--- config.mk ---
export PLATFORM = asap7
export DESIGN_NAME = transfer_dir_sched
export DESIGN_NICKNAME = d
export VERILOG_FILES = /design/src/rtl/transfer_pkg.sv /design/src/rtl/transfer_dir_chan.sv /design/src/rtl/transfer_dir_sched.sv
export SDC_FILE = /design/constraint.sdc
export NUM_CORES = 1
export LEC_CHECK = 0
export BUFFER_PORTS_ARGS = -buffer_cell BUFx4_ASAP7_75t_R
export CAP_MARGIN = 25
export CORE_ASPECT_RATIO = 0.75
export CORE_MARGIN = 2.5
export CORE_UTILIZATION = 50
export CORNER = BC
export DETAILED_ROUTE_END_ITERATION = 7
export PLACE_DENSITY = 0.7
export SKIP_CTS_REPAIR_TIMING = 1
export SLEW_MARGIN = 25
export SYNTH_ARGS = -nofsm -noshare
export SYNTH_HDL_FRONTEND = slang
export SYNTH_SLANG_ARGS = --single-unit
--- constraint.sdc ---
# times in ps, capacitances in fF
create_clock -name clk -period 200 [get_ports clk]
set_input_delay 0 -clock clk [delete_from_list [all_inputs] [get_ports clk]]
set_output_delay 0 -clock clk [all_outputs]
set_load 1 [all_outputs]
--- src/rtl/transfer_pkg.sv ---
// rtl/transfer_pkg.sv - shared state type and counter-width helpers for the transfer direction scheduler
package transfer_pkg;

    // Per-channel direction FSM states.
    typedef enum logic [2:0] {
        ST_RX       = 3'd0,
        ST_RX_DRAIN = 3'd1,
        ST_TURN_TX  = 3'd2,
        ST_TX       = 3'd3,
        ST_TX_DRAIN = 3'd4,
        ST_TURN_RX  = 3'd5
    } dir_state_t;

    // Bits needed to hold 0..max_val inclusive (never less than 1).
    function automatic int cnt_width(input int max_val);
        return (max_val < 1) ? 1 : $clog2(max_val + 1);
    endfunction

    function automatic int burst_cnt_width(input int max_burst);
        return cnt_width(max_burst);
    endfunction

    function automatic int win_cnt_width(input int rx_win);
        return cnt_width(rx_win);
    endfunction

    function automatic int turn_cnt_width(input int turn_cyc);
        return cnt_width(turn_cyc);
    endfunction

endpackage

--- src/rtl/transfer_dir_chan.sv ---
// rtl/transfer_dir_chan.sv - one channel of the link direction scheduler (FSM plus counters)
//
// Ports:
//   clk, rst     clock and synchronous active-low reset
//   tx_pending   local send path holds data
//   rq           treated remote request pin (receive direction)
//   ak           treated remote acknowledge pin (send direction)
//   req_send     request currently driven by the local send path
//   ack_recv     acknowledge currently driven by the local receive path
//   oen          registered link direction, 1 = send
//   tx_grant     registered permission for new send handshakes
//   rx_grant     registered permission to acknowledge new requests
module transfer_dir_chan
    import transfer_pkg::*;
#(
    parameter int TURN_CYC  = 4,
    parameter int MAX_BURST = 16,
    parameter int RX_WIN    = 32
) (
    input  logic clk,
    input  logic rst,
    input  logic tx_pending,
    input  logic rq,
    input  logic ak,
    input  logic req_send,
    input  logic ack_recv,
    output logic oen,
    output logic tx_grant,
    output logic rx_grant
);

    localparam int BW = burst_cnt_width(MAX_BURST);
    localparam int WW = win_cnt_width(RX_WIN);
    localparam int TW = turn_cnt_width(TURN_CYC);

    localparam logic [BW-1:0] BURST_MAX = BW'(MAX_BURST);
    localparam logic [WW-1:0] WIN_MAX   = WW'(RX_WIN);
    localparam logic [TW-1:0] TURN_LAST = TW'(TURN_CYC - 1);

    dir_state_t    state;
    dir_state_t    state_next;
    logic [BW-1:0] burst_cnt;
    logic [WW-1:0] win_cnt;
    logic [TW-1:0] turn_cnt;
    logic          ak_q;
    logic          ak_fall;
    logic          in_turn;

    // A completed send handshake is marked by the remote acknowledge falling.
    assign ak_fall = ak_q & ~ak;
    assign in_turn = (state == ST_TURN_TX) || (state == ST_TURN_RX);

    always_comb begin
        state_next = state;
        case (state)
            ST_RX: begin
                if ((win_cnt == WIN_MAX) && tx_pending && !rq && !ack_recv) begin
                    state_next = ST_RX_DRAIN;
                end
            end
            ST_RX_DRAIN: begin
                // A request arriving during the drain cycle wins over the turnaround.
                state_next = rq ? ST_RX : ST_TURN_TX;
            end
            ST_TURN_TX: begin
                if (turn_cnt == TURN_LAST) begin
                    state_next = ST_TX;
                end
            end
            ST_TX: begin
                if ((burst_cnt == BURST_MAX) || !tx_pending) begin
                    state_next = ST_TX_DRAIN;
                end
            end
            ST_TX_DRAIN: begin
                // Never turn around with a send handshake still open.
                if (!req_send && !ak) begin
                    state_next = ST_TURN_RX;
                end
            end
            ST_TURN_RX: begin
                if (turn_cnt == TURN_LAST) begin
                    state_next = ST_RX;
                end
            end
            default: begin
                state_next = ST_RX;
            end
        endcase
    end

    always_ff @(posedge clk) begin
        if (!rst) begin
            state     <= ST_RX;
            burst_cnt <= '0;
            win_cnt   <= '0;
            turn_cnt  <= '0;
            ak_q      <= 1'b0;
            oen       <= 1'b0;
            tx_grant  <= 1'b0;
            rx_grant  <= 1'b0;
        end else begin
            state <= state_next;
            ak_q  <= ak;

            // Outputs are decoded from the next state so they land with the state change.
            oen      <= (state_next == ST_TURN_TX) || (state_next == ST_TX) ||
                        (state_next == ST_TX_DRAIN);
            tx_grant <= (state_next == ST_TX);
            rx_grant <= (state_next == ST_RX);

            // RX window: cleared on a fresh RX tenure, kept when the drain is aborted.
            if ((state == ST_TURN_RX) && (state_next == ST_RX)) begin
                win_cnt <= '0;
            end else if ((state == ST_RX) && (win_cnt != WIN_MAX)) begin
                win_cnt <= win_cnt + WW'(1);
            end

            // Burst count covers TX and the drain, so a final handshake is still counted.
            if ((state == ST_TURN_TX) && (state_next == ST_TX)) begin
                burst_cnt <= '0;
            end else if (((state == ST_TX) || (state == ST_TX_DRAIN)) && ak_fall &&
                         (burst_cnt != BURST_MAX)) begin
                burst_cnt <= burst_cnt + BW'(1);
            end

            // Turnaround counter restarts on every state change.
            if (state_next != state) begin
                turn_cnt <= '0;
            end else if (in_turn && (turn_cnt != TURN_LAST)) begin
                turn_cnt <= turn_cnt + TW'(1);
            end
        end
    end

endmodule

--- src/rtl/transfer_dir_sched.sv ---
// rtl/transfer_dir_sched.sv - per-channel direction scheduler for the bidirectional transfer link
//
// Ports:
//   clk, rst     clock and synchronous active-low reset
//   tx_pending   per channel: local send path holds data
//   REQ_RECV     per channel: request pin while receiving (asynchronous)
//   ACK_SEND     per channel: acknowledge pin while sending (asynchronous)
//   REQ_SEND     per channel: request driven by the local send path
//   ACK_RECV     per channel: acknowledge driven by the local receive path
//   oen          per channel: link direction, 1 = send
//   tx_grant     per channel: send path may start new handshakes
//   rx_grant     per channel: receive path may acknowledge new requests
//
// Build option TRANSFER_DIR_SYNC_EN: when defined, REQ_RECV and ACK_SEND pass
// through 2-flop synchronizers; otherwise they are used directly.
module transfer_dir_sched
    import transfer_pkg::*;
#(
    parameter int All_Channel = 4,
    parameter int TURN_CYC    = 4,
    parameter int MAX_BURST   = 16,
    parameter int RX_WIN      = 32
) (
    input  logic                   clk,
    input  logic                   rst,
    input  logic [All_Channel-1:0] tx_pending,
    input  logic [All_Channel-1:0] REQ_RECV,
    input  logic [All_Channel-1:0] ACK_SEND,
    input  logic [All_Channel-1:0] REQ_SEND,
    input  logic [All_Channel-1:0] ACK_RECV,
    output logic [All_Channel-1:0] oen,
    output logic [All_Channel-1:0] tx_grant,
    output logic [All_Channel-1:0] rx_grant
);

    logic [All_Channel-1:0] rq;
    logic [All_Channel-1:0] ak;

`ifdef TRANSFER_DIR_SYNC_EN
    logic [All_Channel-1:0] rq_s1;
    logic [All_Channel-1:0] rq_s2;
    logic [All_Channel-1:0] ak_s1;
    logic [All_Channel-1:0] ak_s2;

    always_ff @(posedge clk) begin
        if (!rst) begin
            rq_s1 <= '0;
            rq_s2 <= '0;
            ak_s1 <= '0;
            ak_s2 <= '0;
        end else begin
            rq_s1 <= REQ_RECV;
            rq_s2 <= rq_s1;
            ak_s1 <= ACK_SEND;
            ak_s2 <= ak_s1;
        end
    end

    assign rq = rq_s2;
    assign ak = ak_s2;
`else
    // Same-clock loopback: pins are already synchronous to clk.
    assign rq = REQ_RECV;
    assign ak = ACK_SEND;
`endif

    for (genvar g = 0; g < All_Channel; g++) begin : g_chan
        transfer_dir_chan #(
            .TURN_CYC  (TURN_CYC),
            .MAX_BURST (MAX_BURST),
            .RX_WIN    (RX_WIN)
        ) u_chan (
            .clk        (clk),
            .rst        (rst),
            .tx_pending (tx_pending[g]),
            .rq         (rq[g]),
            .ak         (ak[g]),
            .req_send   (REQ_SEND[g]),
            .ack_recv   (ACK_RECV[g]),
            .oen        (oen[g]),
            .tx_grant   (tx_grant[g]),
            .rx_grant   (rx_grant[g])
        );
    end

endmodule

# ---- Word-level counts from Yosys, hierarchy flattened
# Cells that the tools add are included.
dict set report totals {
  ff_bits 84
  wordCells 241
  in_bits 22
}
dict set report classes {
  add_sub_neg 12
  n_eq_ne 60
  bitwise_logic 9
  n_reduce_logical 100
  muxes 28
}
# cell count
set ops {}
lappend ops {{case mux 3 bit (6 select lines)} 4}
lappend ops {{== test 3 x 2 -> 1 bit (second input constant)} 20}
lappend ops {{two-way mux 3 bit} 20}
lappend ops {{logical AND 1 bit} 40}
lappend ops {{== test 3 bit (second input constant)} 12}
lappend ops {{adder 6 x 1 -> 6 bit (second input constant)} 4}
lappend ops {{== test 6 bit (second input constant)} 4}
lappend ops {{zero test 3 bit} 8}
lappend ops {{inequality test 6 bit (second input constant)} 4}
lappend ops {{OR reduction 2 bit} 12}
lappend ops {{adder 5 x 1 -> 5 bit (second input constant)} 4}
lappend ops {{== test 5 bit (second input constant)} 4}
lappend ops {{zero test 1 bit} 20}
lappend ops {{logical OR 1 bit} 20}
lappend ops {{inequality test 5 bit (second input constant)} 4}
lappend ops {{adder 3 x 1 -> 3 bit (second input constant)} 4}
lappend ops {{== test 3 x 1 -> 1 bit (second input constant)} 4}
lappend ops {{inequality test 3 x 2 -> 1 bit (second input constant)} 4}
lappend ops {{inequality test 3 bit} 4}
lappend ops {{two-way mux 2 bit} 4}
lappend ops {{NOT 1 bit} 5}
lappend ops {{bitwise AND 1 bit} 4}

# ---- Depth between registers and ports, before layout
# Gate-level depths: netlist of run 1.
dict set report depth {
  word_depth 9
  depth_mapped 7
  ltp_nobuf 5
}

# ---- Hierarchy
# Synthesis of run 1 repeated with hierarchy kept, for this count alone.
dict set report hier_totals {
  hier_cells 532
  area_unflattened_um2 69.751
}
# mod area_per_inst_um2 cells_each seq_area_each_um2 n_inst
set by_module_without_submodules {}
lappend by_module_without_submodules {transfer_dir_chan 17.438 133 6.124 4}

# ---- Least setup slack after synthesis of run 1
# Ideal clock, no wire load.
dict set report synth_timing {
  kind {register to register}
  startpoint {reg g_chan[1].u_chan.burst_cnt[1]}
  endpoint {reg g_chan[1].u_chan.turn_cnt[2]}
  path_stages_with_launch 7
  setup_slack_ps 11.6
  synth_period_minus_slack_ps 188.4
  arrival_ps 173.1
  setup_time_ps 15.4
  path_cell_list {DFFHQNx1 INVx2 OR5x1 BUFx3 AO32x2 OAI21x1 AND4x2}
}
dict set report synth_between {
  elab_chain_len 6
}
# item line
set synth_rtl {}
lappend synth_rtl {{start: declaration} transfer_dir_chan.sv:42} ;# logic [BW-1:0] burst_cnt;
lappend synth_rtl {{start signal: assignment} transfer_dir_chan.sv:124} ;# burst_cnt <= burst_cnt + BW'(1);
lappend synth_rtl {{== test 5 bit} transfer_dir_chan.sv:71} ;# if ((burst_cnt == BURST_MAX) || !tx_pending) begin
lappend synth_rtl {{logical OR 1 bit} transfer_dir_chan.sv:71}
lappend synth_rtl {{two-way mux 3 bit} transfer_dir_chan.sv:71}
lappend synth_rtl {{case mux 3 bit (6 select lines)} transfer_dir_chan.sv:55} ;# case (state)
lappend synth_rtl {{inequality test 3 bit} transfer_dir_chan.sv:128} ;# if (state_next != state) begin
lappend synth_rtl {{OR reduction 2 bit (no line)} n/a}
lappend synth_rtl {{end signal: assignment} transfer_dir_chan.sv:131} ;# turn_cnt <= turn_cnt + TW'(1);
lappend synth_rtl {{end: declaration} transfer_dir_chan.sv:44} ;# logic [TW-1:0] turn_cnt;
# Every way passes these cells.
# A chain may end at the register's enable or synchronous reset.

# ---- Worst setup path after layout of run 1
dict set report layout_timing {
  startpoint {reg g_chan[3].u_chan.state[2]}
  endpoint {reg g_chan[3].u_chan.turn_cnt[2]}
}
dict set report layout_between {
  elab_chain_len 4
}
# item line
set layout_rtl {}
lappend layout_rtl {{start: declaration} transfer_dir_chan.sv:40} ;# dir_state_t state;
lappend layout_rtl {{start signal: assignment} transfer_dir_chan.sv:103} ;# state <= state_next;
lappend layout_rtl {{== test 3 bit (tied with other cells)} {transfer_dir_chan.sv:51, transfer_dir_chan.sv:55}}
lappend layout_rtl {{case mux 3 bit (6 select lines)} transfer_dir_chan.sv:55}
lappend layout_rtl {{inequality test 3 bit} transfer_dir_chan.sv:128}
lappend layout_rtl {{OR reduction 2 bit (no line)} n/a}
lappend layout_rtl {{end signal: assignment} transfer_dir_chan.sv:131}
lappend layout_rtl {{end: declaration} transfer_dir_chan.sv:44}
# Parallel ways exist; a longest one is shown, timed or not.

==> results by group, run 1 <==
Pwr
  • Leakage Power: 55.6 nW
  • Peak supply drop: 0.00503 V
  • Total Power: 1.24 mW
  • Power density over the cells: 15600 nW/um^2

Die
  • Initial Util: 52.5%
  • Die ar.: 281 sq um
  • Num ports: 34
  • Num rows: 36
  • Die Y: 15.1 um
  • CORE AREA: 131 sq um
  • Die outline width: 18.5 um

Clock network
  • CTS tree: built
  • CTS sink cnt: 84
  • Clk buf depth: 2
  • Htree depth: 3
  • Worst skew pair latency: 49 ps
  • Clock Pin Slew Worst Setup and Hold Paths: 19 ps
  • CTS Root Cell: BUFx4
  • Cts bufs inserted: 9

Cells and area
  • Fin cells: 701
  • Share of layout cells above drive strength 1: 38.6%
  • Nets: 646
  • Layout area overhead: 15.4%
  • N_diodes: 0

Timing
  • Final WS setup: 10.8 ps
  • Hold WS: 1.99 ps
  • Fmax: 5280 MHz
  • Fin Setup TNS: 0 ps
  • Final period util: 94.6%
  • Max Slew Vio Count: 0
  • Final worst path period need: 189 ps
  • Final setup viols: 0
  • Worst slew margin: 76.2%
  • Worst-Margin Slew: 76.3 ps
  • RSZ-0062 raised after global routing: no
  • Fin. Hold Viols: 0
  • Skew final: 3.55 ps

Drt
  • Drt first pass iters: 4
  • DRC: 0
  • Number of antenna-violating nets in the routed design: 0
  • Number of DRC markers in iteration 0: 173
  • DRT Wirelength: 1.27 mm
  • Routed vias/inst: 7.06
  • WL per Instance: 1.81 um
  • Vias: 4946

Synth
  • Mapped cell area: 68.7 sq um
  • Syn Area/Cell: 0.126 sq um
  • Yosys warning count: 1
  • Synth top area share: 35.7%
  • Most frequent cells after synthesis: DFFHQNx1 (84), INVx1 (58), AND3x1 (47)
  • Prevailing post-synth register cell: DFFHQNx1
  • Most common cell in the netlist: DFFHQNx1
  • Post-synth top area cell: DFFHQNx1
  • Post-synthesis sequential area ratio: 35.7%
  • Synth Instances: 546
  • XOR/XNOR share of the synthesized area: 3.82%
  • Fraction of registers with async set/reset: 0%
  • Largest family of logic cells by synthesized area: simple AND/OR/NAND/NOR gates
  • Adder-cell share of the synthesized area: 0%
  • Simple-gate area share of the yosys netlist: 30.9%
  • Area fraction in compound gates after synthesis: 21.5%
  • Synth cell types: 43
  • Synthesized flop and latch total: 84
  • Post-Syn Nets: 568
  • Dominant cells by area after synthesis: DFFHQNx1 (36%), AND3x1 (6.0%), OA211x2 (5.1%), NOR2x1 (4.7%), OAI21x1 (4.1%)

Critical path
  • CP peak stage delay: 61 ps
  • Crit path kind: register to register
  • R2r endpoint: g_chan[3].u_chan.turn_cnt[2]$_SDFFE_PP0P_
  • Worst EP required: 241 ps
  • CP Capture Type: register
  • Critical R2R Launch: g_chan[3].u_chan.state[2]$_SDFF_PN0_
  • Worst Reg-to-Reg Cells: 5
  • CP max FO: 9
  • Critical path cell sequence: INVx1 > AND5x1 > AO211x2 > OA21x2 > OA211x2
  • Worst setup SP type: register
  • CP arrival: 231 ps
  • Slowest cell on crit path: DFFHQNx1
  • Flop-to-flop setup slack: 11 ps

Worst hold path
  • Hold Path Sink: g_chan[1].u_chan.rx_grant$_SDFF_PN0_
  • WHS Path Cells: 5
  • Tightest Hold Check Type: input port to register
  • Hold_sp: REQ_RECV[1]

Place
  • Final Wtd Congestion: 0.537
  • Placed Cells incl. Taps: 655
  • IO Port Bufs: 33
  • Dpl ws: 10.3 ps
  • Post-DP HPWL: 929 um

GRT
  • Global-route usage over all layers: 5.32%
  • Largest net degree at the start of global routing: 21
  • First-pass GRT wire length: 2.00 mm
  • Vias in the first global route: 4436
  • GR Overflow Total: 0

Job
  • Max-Cap Viols: 0

Run status
  • Status: finished, final reports clean
-- worst max-delay path by stage --
stage	from	to	cells after the start	slack, ps
global route	g_chan[3].u_chan.state[2]$_SDFF_PN0_	g_chan[3].u_chan.turn_cnt[2]$_SDFFE_PP0P_	5	8
global placement	g_chan[0].u_chan.state[0]$_SDFF_PN0_	g_chan[0].u_chan.rx_grant$_SDFF_PN0_	6	14
floorplan	g_chan[1].u_chan.burst_cnt[1]$_SDFFE_PP0P_	g_chan[1].u_chan.turn_cnt[2]$_SDFFE_PP0P_	6	12
finish	g_chan[3].u_chan.state[2]$_SDFF_PN0_	g_chan[3].u_chan.turn_cnt[2]$_SDFFE_PP0P_	5	11
detailed placement	g_chan[3].u_chan.state[2]$_SDFF_PN0_	g_chan[3].u_chan.turn_cnt[2]$_SDFFE_PP0P_	5	10
CTS	g_chan[3].u_chan.state[2]$_SDFF_PN0_	g_chan[3].u_chan.turn_cnt[2]$_SDFFE_PP0P_	5	13
-- area by class of cell --
cell class	instances	area, sq um
timing repair buffer	101	9.11
tap	72	2.10
clock inverter	1	0.0729
sequential	84	24.5
clock buffer	15	2.13
multi-input combinational	367	38.6
inverter	61	2.73
fill	683	51.5
-- registers in the layout, indices dropped and copies added, names as in the netlist --
name,flops
g_chan.u_chan.win_cnt,24
g_chan.u_chan.burst_cnt,20
g_chan.u_chan.state,12
g_chan.u_chan.turn_cnt,12
g_chan.u_chan.ak_q,4
g_chan.u_chan.oen,4
g_chan.u_chan.rx_grant,4
g_chan.u_chan.tx_grant,4
-- power by group --
part           internal, mW  leakage (nW)  switching, mW
registers             0.638          13.7        0.00839
logic                0.0558          40.0         0.0420
clock network         0.274          1.86          0.221
total                 0.968          55.6          0.272
-- cell families (layout without fill, tap and decap cells) --
| family | after synthesis | after routing |
|---|---|---|
| xor+xnor | 16 | 16 |
| compound gates | 125 | 125 |
| flops | 84 | 84 |
| simple gates | 226 | 226 |
| buf+inv | 95 | 178 |
-- metrics by stage --
stage	utilization, %	area (sq um)
4_1_cts	58.9	77.0
2_1_floorplan	-	68.7
3_3_place_gp	57.3	74.8
3_5_place_dp	57.3	74.8
6_report	60.6	79.2
5_1_grt	60.6	79.2
-- worst max-delay path, delay by kind of cell (launching register included) --
family                 cells  cell delay, ps
AO/OA/AOI/OAI              3              62
buffers and inverters      1              25
flip-flops                 1              61
AND/OR/NAND/NOR            1              33
-- layer usage --
layer | share of wire [%] | wire, um | global-route usage [%]
M7 | 0 | 0 | 0
M6 | 0 | 0 | 0
M5 | 4.3 | 54 | 1.70
M4 | 6.9 | 88 | 1.81
M3 | 46 | 581 | 9.86
M2 | 43 | 543 | 12.5
-- cell usage in the layout, fill, tap and decap left out, drive strengths merged --
| cell type | count |
|---|---|
| AOI22 | 3 |
| OA221 | 1 |
| XNOR2 | 11 |
| OAI21 | 24 |
| OAI22 | 1 |
| AO22 | 2 |
| OR3 | 24 |
| XOR2 | 5 |
| OA21 | 22 |
| NAND3 | 6 |
| OR5 | 2 |
| OR2 | 16 |
| NOR2 | 37 |
| AO211 | 1 |
| OA31 | 3 |
| INV | 62 |
| OA211 | 30 |
| AO32 | 3 |
| NAND2 | 22 |
| AOI21 | 10 |
| BUF | 116 |
| NOR3 | 4 |
| AND4 | 20 |
| DFFHQN | 84 |
| AOI211 | 4 |
| AO21 | 18 |
| AND3 | 49 |
| AND5 | 2 |
| AO221 | 3 |
| OR4 | 13 |
| AND2 | 31 |
Note: power is estimated with default switching activity, not from simulation.
==> inputs of run 2 (changes only) <==
--- a/config.mk
+++ b/config.mk
@@ -12,6 +12,7 @@
 export CORE_UTILIZATION = 50
 export CORNER = BC
 export DETAILED_ROUTE_END_ITERATION = 7
+export MAX_ROUTING_LAYER = M5
 export PLACE_DENSITY = 0.7
 export SKIP_CTS_REPAIR_TIMING = 1
 export SLEW_MARGIN = 25
==> run 2 against run 1 <==
  * Via count fell by 0.47%
  * Fmax barely moved
  * Worst setup slack got worse by 0.10 ps
  * Register-to-register slack barely moved
  * Clock power rose by 12%
  * Flip-flop and latch count did not move
  * Sequential power barely moved
  * Die area did not move
  * Power rose by 4.8%
  * Core utilization rose by 0.12 points
  * Sequential share of layout area fell by 0.062 points
==> results by group, run 2 (synthesis gave the netlist of run 1 again) <==
Pwr
  • Power density over the cells: 16400 nW/um^2 (+4.6%)
  • Leakage Power: 55.7 nW (+0.29%)
  • Peak supply drop: 0.00555 V (+10%)

Timing
  • Fin Setup TNS: 0 ps (unchanged)
  • Worst-Margin Slew: 77.7 ps (+1.40 ps)
  • Fin. Hold Viols: 0 (unchanged)
  • Final worst path period need: 189 ps (+0.102 ps)
  • Final setup viols: 0 (unchanged)
  • Max Slew Vio Count: 0 (unchanged)
  • RSZ-0062 raised after global routing: no
  • Final WS setup: 10.7 ps (-0.102 ps)
  • Skew final: 3.43 ps (-0.122 ps)
  • Worst slew margin: 75.7% (-0.44 points)
  • Final period util: 94.7% (about the same)
  • Fmax: 5280 MHz (about the same)

Clock network
  • Htree depth: 3 (unchanged)
  • CTS tree: built
  • Clock Pin Slew Worst Setup and Hold Paths: 19 ps (about the same)
  • Cts bufs inserted: 9 (unchanged)
  • CTS Root Cell: BUFx4
  • Clk buf depth: 2 (unchanged)
  • Worst skew pair latency: 49 ps (about the same)
  • CTS sink cnt: 84 (unchanged)

Die
  • Die outline width: 18.5 um (unchanged)
  • Num rows: 36 (unchanged)
  • Die ar.: 281 sq um (unchanged)
  • Initial Util: 52.5% (unchanged)
  • Num ports: 34 (unchanged)
  • Die Y: 15.1 um (unchanged)
  • CORE AREA: 131 sq um (unchanged)

Cells and area
  • Share of layout cells above drive strength 1: 38.4% (-0.20 points)
  • Nets: 644 (-0.31%)
  • Area of the multi-input gates: 38.6 sq um (unchanged)
  • Biggest regs: g_chan.u_chan.win_cnt (24), g_chan.u_chan.burst_cnt (20)
  • Layout area overhead: 15.6%
  • Largest reg by FF count: g_chan.u_chan.win_cnt
  • Most common cell after layout, fill and taps aside: DFFHQNx1
  • N_diodes: 0 (unchanged)
  • Most frequent cells in the layout: DFFHQNx1 (84), INVx1 (58), AND3x1 (47)
  • Max reg flops: 24 (unchanged)
  • Fillers: 693 (+1.5%)
  • Sequential Area: 24.5 sq um (unchanged)

Critical path
  • Slowest cell on crit path: DFFHQNx1
  • Critical path cell sequence: INVx1 > AND5x1 > AO211x2 > OA21x2 > OA211x2
  • CP max FO: 9 (unchanged)
  • Crit path kind: register to register
  • Critical path's top delay family: compound AO/OA/AOI/OAI gates
  • Worst setup SP type: register
  • Crit path buf inv count: 1 (unchanged)
  • CP arrival: 230 ps (about the same)
  • Worst EP required: 240 ps (about the same)
  • CP peak stage delay: 61 ps (about the same)
  • CP Capture Type: register

Drt
  • WL per Instance: 1.81 um (about the same)
  • Routed vias/inst: 7.04 (-0.18%)
  • Drt first pass iters: 4 (unchanged)
  • Number of antenna-violating nets in the routed design: 0 (unchanged)
  • DRC: 0 (unchanged)
  • Number of DRC markers in iteration 0: 133 (-23%)
  • Vias: 4923 (-0.47%)
  • DRT Wirelength: 1.26 mm (-0.32%)

Place
  • IO Port Bufs: 33 (unchanged)
  • Dpl ws: 10.9 ps (+0.571 ps)
  • Final Wtd Congestion: 0.593 (+10%)
  • Post-DP HPWL: 925 um (-0.40%)

Run status
  • Status: finished, final reports clean

Worst hold path
  • Tightest Hold Check Type: input port to register

Job
  • Max-Cap Viols: 0 (unchanged)

GRT
  • Vias in the first global route: 4413 (-0.52%)
  • Largest net degree at the start of global routing: 21 (unchanged)
  • First-pass GRT wire length: 2.01 mm (+0.85%)
  • GR Overflow Total: 0 (unchanged)
  • Global-route usage over all layers: 6.89% (+1.6 points)
[run 2: cell count changes in the layout (fill, tap and decap cells not counted)]
| cell | change |
|---|---|
| BUFx4f | -1 |
| BUFx24 | +1 |
| BUFx3 | -1 |
| INVx3 | -1 |
[run 2: worst reg2reg max path, stage delays in order (launching register included)]
cell      delay [ps]
DFFHQNx1          61
INVx1             25
AND5x1            33
AO211x2           24
OA21x2            19
OA211x2           20
[run 2: layout make-up]
type                    instances  share of cell area, %
clock buffers                  16                   3.18
multi-input cells             367                   48.6
inverters                      61                   3.43
repair buffers                 99                   11.3
well taps                      72                   2.64
flip-flops and latches         84                   30.9
[run 2: worst paths after layout]
path                                                   start                                          to  slack (ps)  depth (start not counted)
setup / recovery        g_chan[3].u_chan.state[2]$_SDFF_PN0_   g_chan[3].u_chan.turn_cnt[2]$_SDFFE_PP0P_          11                          5
hold / removal                                 tx_pending[3]        g_chan[3].u_chan.state[2]$_SDFF_PN0_           2                          5
setup reg to reg        g_chan[3].u_chan.state[2]$_SDFF_PN0_   g_chan[3].u_chan.turn_cnt[2]$_SDFFE_PP0P_          11                          5
hold reg to reg   g_chan[2].u_chan.burst_cnt[3]$_SDFFE_PP0P_  g_chan[2].u_chan.burst_cnt[3]$_SDFFE_PP0P_          41                          1
[run 2: stage by stage]
step           hold slack, ps  power (mW)  utilization [%]  cells  area [sq um]
2_1_floorplan            2.96       0.727                -    546          68.7
3_3_place_gp             22.4       0.756             57.2    654          74.8
3_5_place_dp             22.4       0.757             57.2    654          74.8
4_1_cts                 -31.8        1.30             59.1    670          77.3
5_1_grt                  1.33        1.33             60.7    699          79.4
6_report                 2.39        1.30             60.7    699          79.4
[run 2: where the power goes]
group / total, mW / switching, mW / internal, mW
logic: 0.0975 / 0.0420 / 0.0554
registers: 0.647 / 0.00850 / 0.638
clock network: 0.555 / 0.223 / 0.332
total: 1.30 / 0.274 / 1.03
[run 2: metal layers]
metal / track usage, % / vias to the layer above / routed length [um]
M2: 12.8 / 2633 / 550
M1: - / 2035 / -
M3: 9.64 / 214 / 573
M5: 1.69 / 0 / 56
M7: - / - / 0
M4: 1.66 / 41 / 82
M6: - / 0 / 0
==> inputs of run 3 (changes only) <==
--- a/config.mk
+++ b/config.mk
@@ -12,6 +12,7 @@
 export CORE_UTILIZATION = 50
 export CORNER = BC
 export DETAILED_ROUTE_END_ITERATION = 7
+export HOLD_SLACK_MARGIN = 15.0
 export MAX_ROUTING_LAYER = M5
 export PLACE_DENSITY = 0.7
 export SKIP_CTS_REPAIR_TIMING = 1
==> run 3 against run 2 <==
  * Die area unchanged
  * Power increased by 0.49%
  * First-iteration DRC count increased by 13%
  * Combinational power increased by 6%
  * Non-clock buffer count increased by 24
  * Via count increased by 2.5%
  * Count of clock-buffer cells in the layout unchanged
  * Design area increased by 2.2%
  * Register-to-register slack about the same
  * Sequential power about the same
  * Cell count increased by 3.4%
  * Critical path type unchanged
  * Largest cell class unchanged
  * Largest power group unchanged
  * Highest routed layer unchanged
==> results by group, run 3 (synthesis gave the netlist of run 1 again) <==
Die
  • Num ports: 34 (unchanged)
  • Die Y: 15.1 um (unchanged)
  • Die outline width: 18.5 um (unchanged)
  • Die ar.: 281 sq um (unchanged)
  • Num rows: 36 (unchanged)
  • CORE AREA: 131 sq um (unchanged)
  • Initial Util: 52.5% (unchanged)

Place
  • Dpl ws: 10.9 ps (unchanged)
  • Placed Cells incl. Taps: 654 (unchanged)
  • IO Port Bufs: 33 (unchanged)
  • Placed inst area: 74.8 sq um (unchanged)
  • Final Wtd Congestion: 0.593 (unchanged)
  • Post-DP HPWL: 925 um (unchanged)

Critical path
  • Crit path buf inv count: 1 (unchanged)
  • CP arrival: 230 ps (about the same)
  • CP Capture Type: register
  • Slowest cell on crit path: DFFHQNx1
  • Worst EP required: 241 ps (about the same)
  • CP peak stage delay: 61 ps (about the same)
  • Critical path cell sequence: INVx1 > AND5x1 > AO211x2 > OA21x2 > OA211x2
  • Worst setup SP type: register
  • Crit path kind: register to register
  • Critical path's top delay family: compound AO/OA/AOI/OAI gates
  • CP max FO: 9 (unchanged)

Drt
  • Number of DRC markers in iteration 0: 150 (+13%)
  • Routed vias/inst: 6.98 (-0.86%)
  • DRT Wirelength: 1.27 mm (+0.63%)
  • Drt first pass iters: 3 (-1)
  • Number of antenna-violating nets in the routed design: 0 (unchanged)
  • Vias: 5048 (+2.5%)
  • DRC: 0 (unchanged)
  • WL per Instance: 1.76 um (-2.7%)

Cells and area
  • Most common cell after layout, fill and taps aside: DFFHQNx1
  • N_diodes: 0 (unchanged)
  • Biggest regs: g_chan.u_chan.win_cnt (24), g_chan.u_chan.burst_cnt (20)
  • Nets: 668 (+3.7%)
  • Layout area overhead: 18.2%
  • Most frequent cells in the layout: DFFHQNx1 (84), INVx1 (58), BUFx2 (55)
  • Fin cells: 723 (+3.4%)
  • Share of layout cells above drive strength 1: 40.7% (+2.3 points)
  • Largest reg by FF count: g_chan.u_chan.win_cnt
  • Final instance area: 81.1 sq um (+2.2%)
  • Max reg flops: 24 (unchanged)

GRT
  • Global-route usage over all layers: 6.89% (unchanged)
  • First-pass GRT wire length: 2.01 mm (unchanged)
  • Vias in the first global route: 4413 (unchanged)
  • GR Overflow Total: 0 (unchanged)
  • Largest net degree at the start of global routing: 21 (unchanged)

Run status
  • Status: finished, final reports clean

Clock network
  • Clk buf depth: 2 (unchanged)
  • CTS Root Cell: BUFx4
  • Clock Pin Slew Worst Setup and Hold Paths: 19 ps (about the same)
  • CTS sink cnt: 84 (unchanged)
  • Cts bufs inserted: 9 (unchanged)
  • Htree depth: 3 (unchanged)
  • CTS tree: built
  • Worst skew pair latency: 49 ps (about the same)

Pwr
  • Leakage Power: 57.2 nW (+2.6%)
  • Total Power: 1.31 mW (+0.49%)
  • Power density over the cells: 16100 nW/um^2 (-1.7%)
  • Peak supply drop: 0.00553 V (-0.37%)

Worst hold path
  • Tightest Hold Check Type: input port to register

Timing
  • Skew final: 3.40 ps (-0.0346 ps)
  • Max Slew Vio Count: 0 (unchanged)
  • Final WS setup: 10.4 ps (-0.239 ps)
  • Worst slew margin: 75.7% (about the same)
  • Fin. Hold Viols: 0 (unchanged)
  • Worst-Margin Slew: 77.7 ps (+0.0654 ps)
  • Final period util: 94.8% (+0.12 points)
  • Fin Setup TNS: 0 ps (unchanged)
  • Final worst path period need: 190 ps (+0.239 ps)
  • Final setup viols: 0 (unchanged)
  • RSZ-0062 raised after global routing: no
  • Fmax: 5270 MHz (-0.13%)

Job
  • Max-Cap Viols: 0 (unchanged)
-- run 3: worst reg2reg max path, delay by kind of cell, from the launching register on --
family          cells  stage delay (ps)
simple gates        1               33
flops               1               61
compound gates      3               63
buf+inv             1               25
-- run 3: routing by layer --
| layer | track usage, % | vias to the layer above | share of wire (%) | wire, um |
|---|---|---|---|---|
| M1 | - | 2083 | - | - |
| M2 | 12.8 | 2704 | 44 | 554 |
| M3 | 9.64 | 218 | 45 | 575 |
| M4 | 1.66 | 43 | 6.8 | 86 |
| M5 | 1.69 | 0 | 4.2 | 54 |
| M6 | - | 0 | 0 | 0 |
| M7 | - | - | 0 | 0 |
-- run 3: metrics by stage --
stage	utilization, %	hold WS, ps
detailed placement	57.2	22.4
finish	62.1	16.3
global placement	57.2	22.4
CTS	59.1	-31.8
floorplan	-	2.96
global route	62.1	15.6
-- run 3: final timing paths --
kind | startpoint | endpoint | slack (ps) | depth (start not counted)
max | g_chan[3].u_chan.state[2]$_SDFF_PN0_ | g_chan[3].u_chan.turn_cnt[2]$_SDFFE_PP0P_ | 10 | 5
min | REQ_RECV[1] | g_chan[1].u_chan.rx_grant$_SDFF_PN0_ | 16 | 6
max reg2reg | g_chan[3].u_chan.state[2]$_SDFF_PN0_ | g_chan[3].u_chan.turn_cnt[2]$_SDFFE_PP0P_ | 10 | 5
min reg2reg | g_chan[2].u_chan.burst_cnt[3]$_SDFFE_PP0P_ | g_chan[2].u_chan.burst_cnt[3]$_SDFFE_PP0P_ | 41 | 1
-- run 3: cell type report --
type / instances / area [sq um]
inverter: 61 / 2.73
clock buffer: 16 / 2.52
multi-input combinational: 367 / 38.6
timing repair buffer: 123 / 10.7
fill: 684 / 49.6
sequential: 84 / 24.5
tap: 72 / 2.10
-- run 3: power by group --
part	internal [mW]	total (mW)	switching (mW)
Clock	0.332	0.555	0.224
Combinational	0.0600	0.103	0.0433
Sequential	0.638	0.647	0.00848
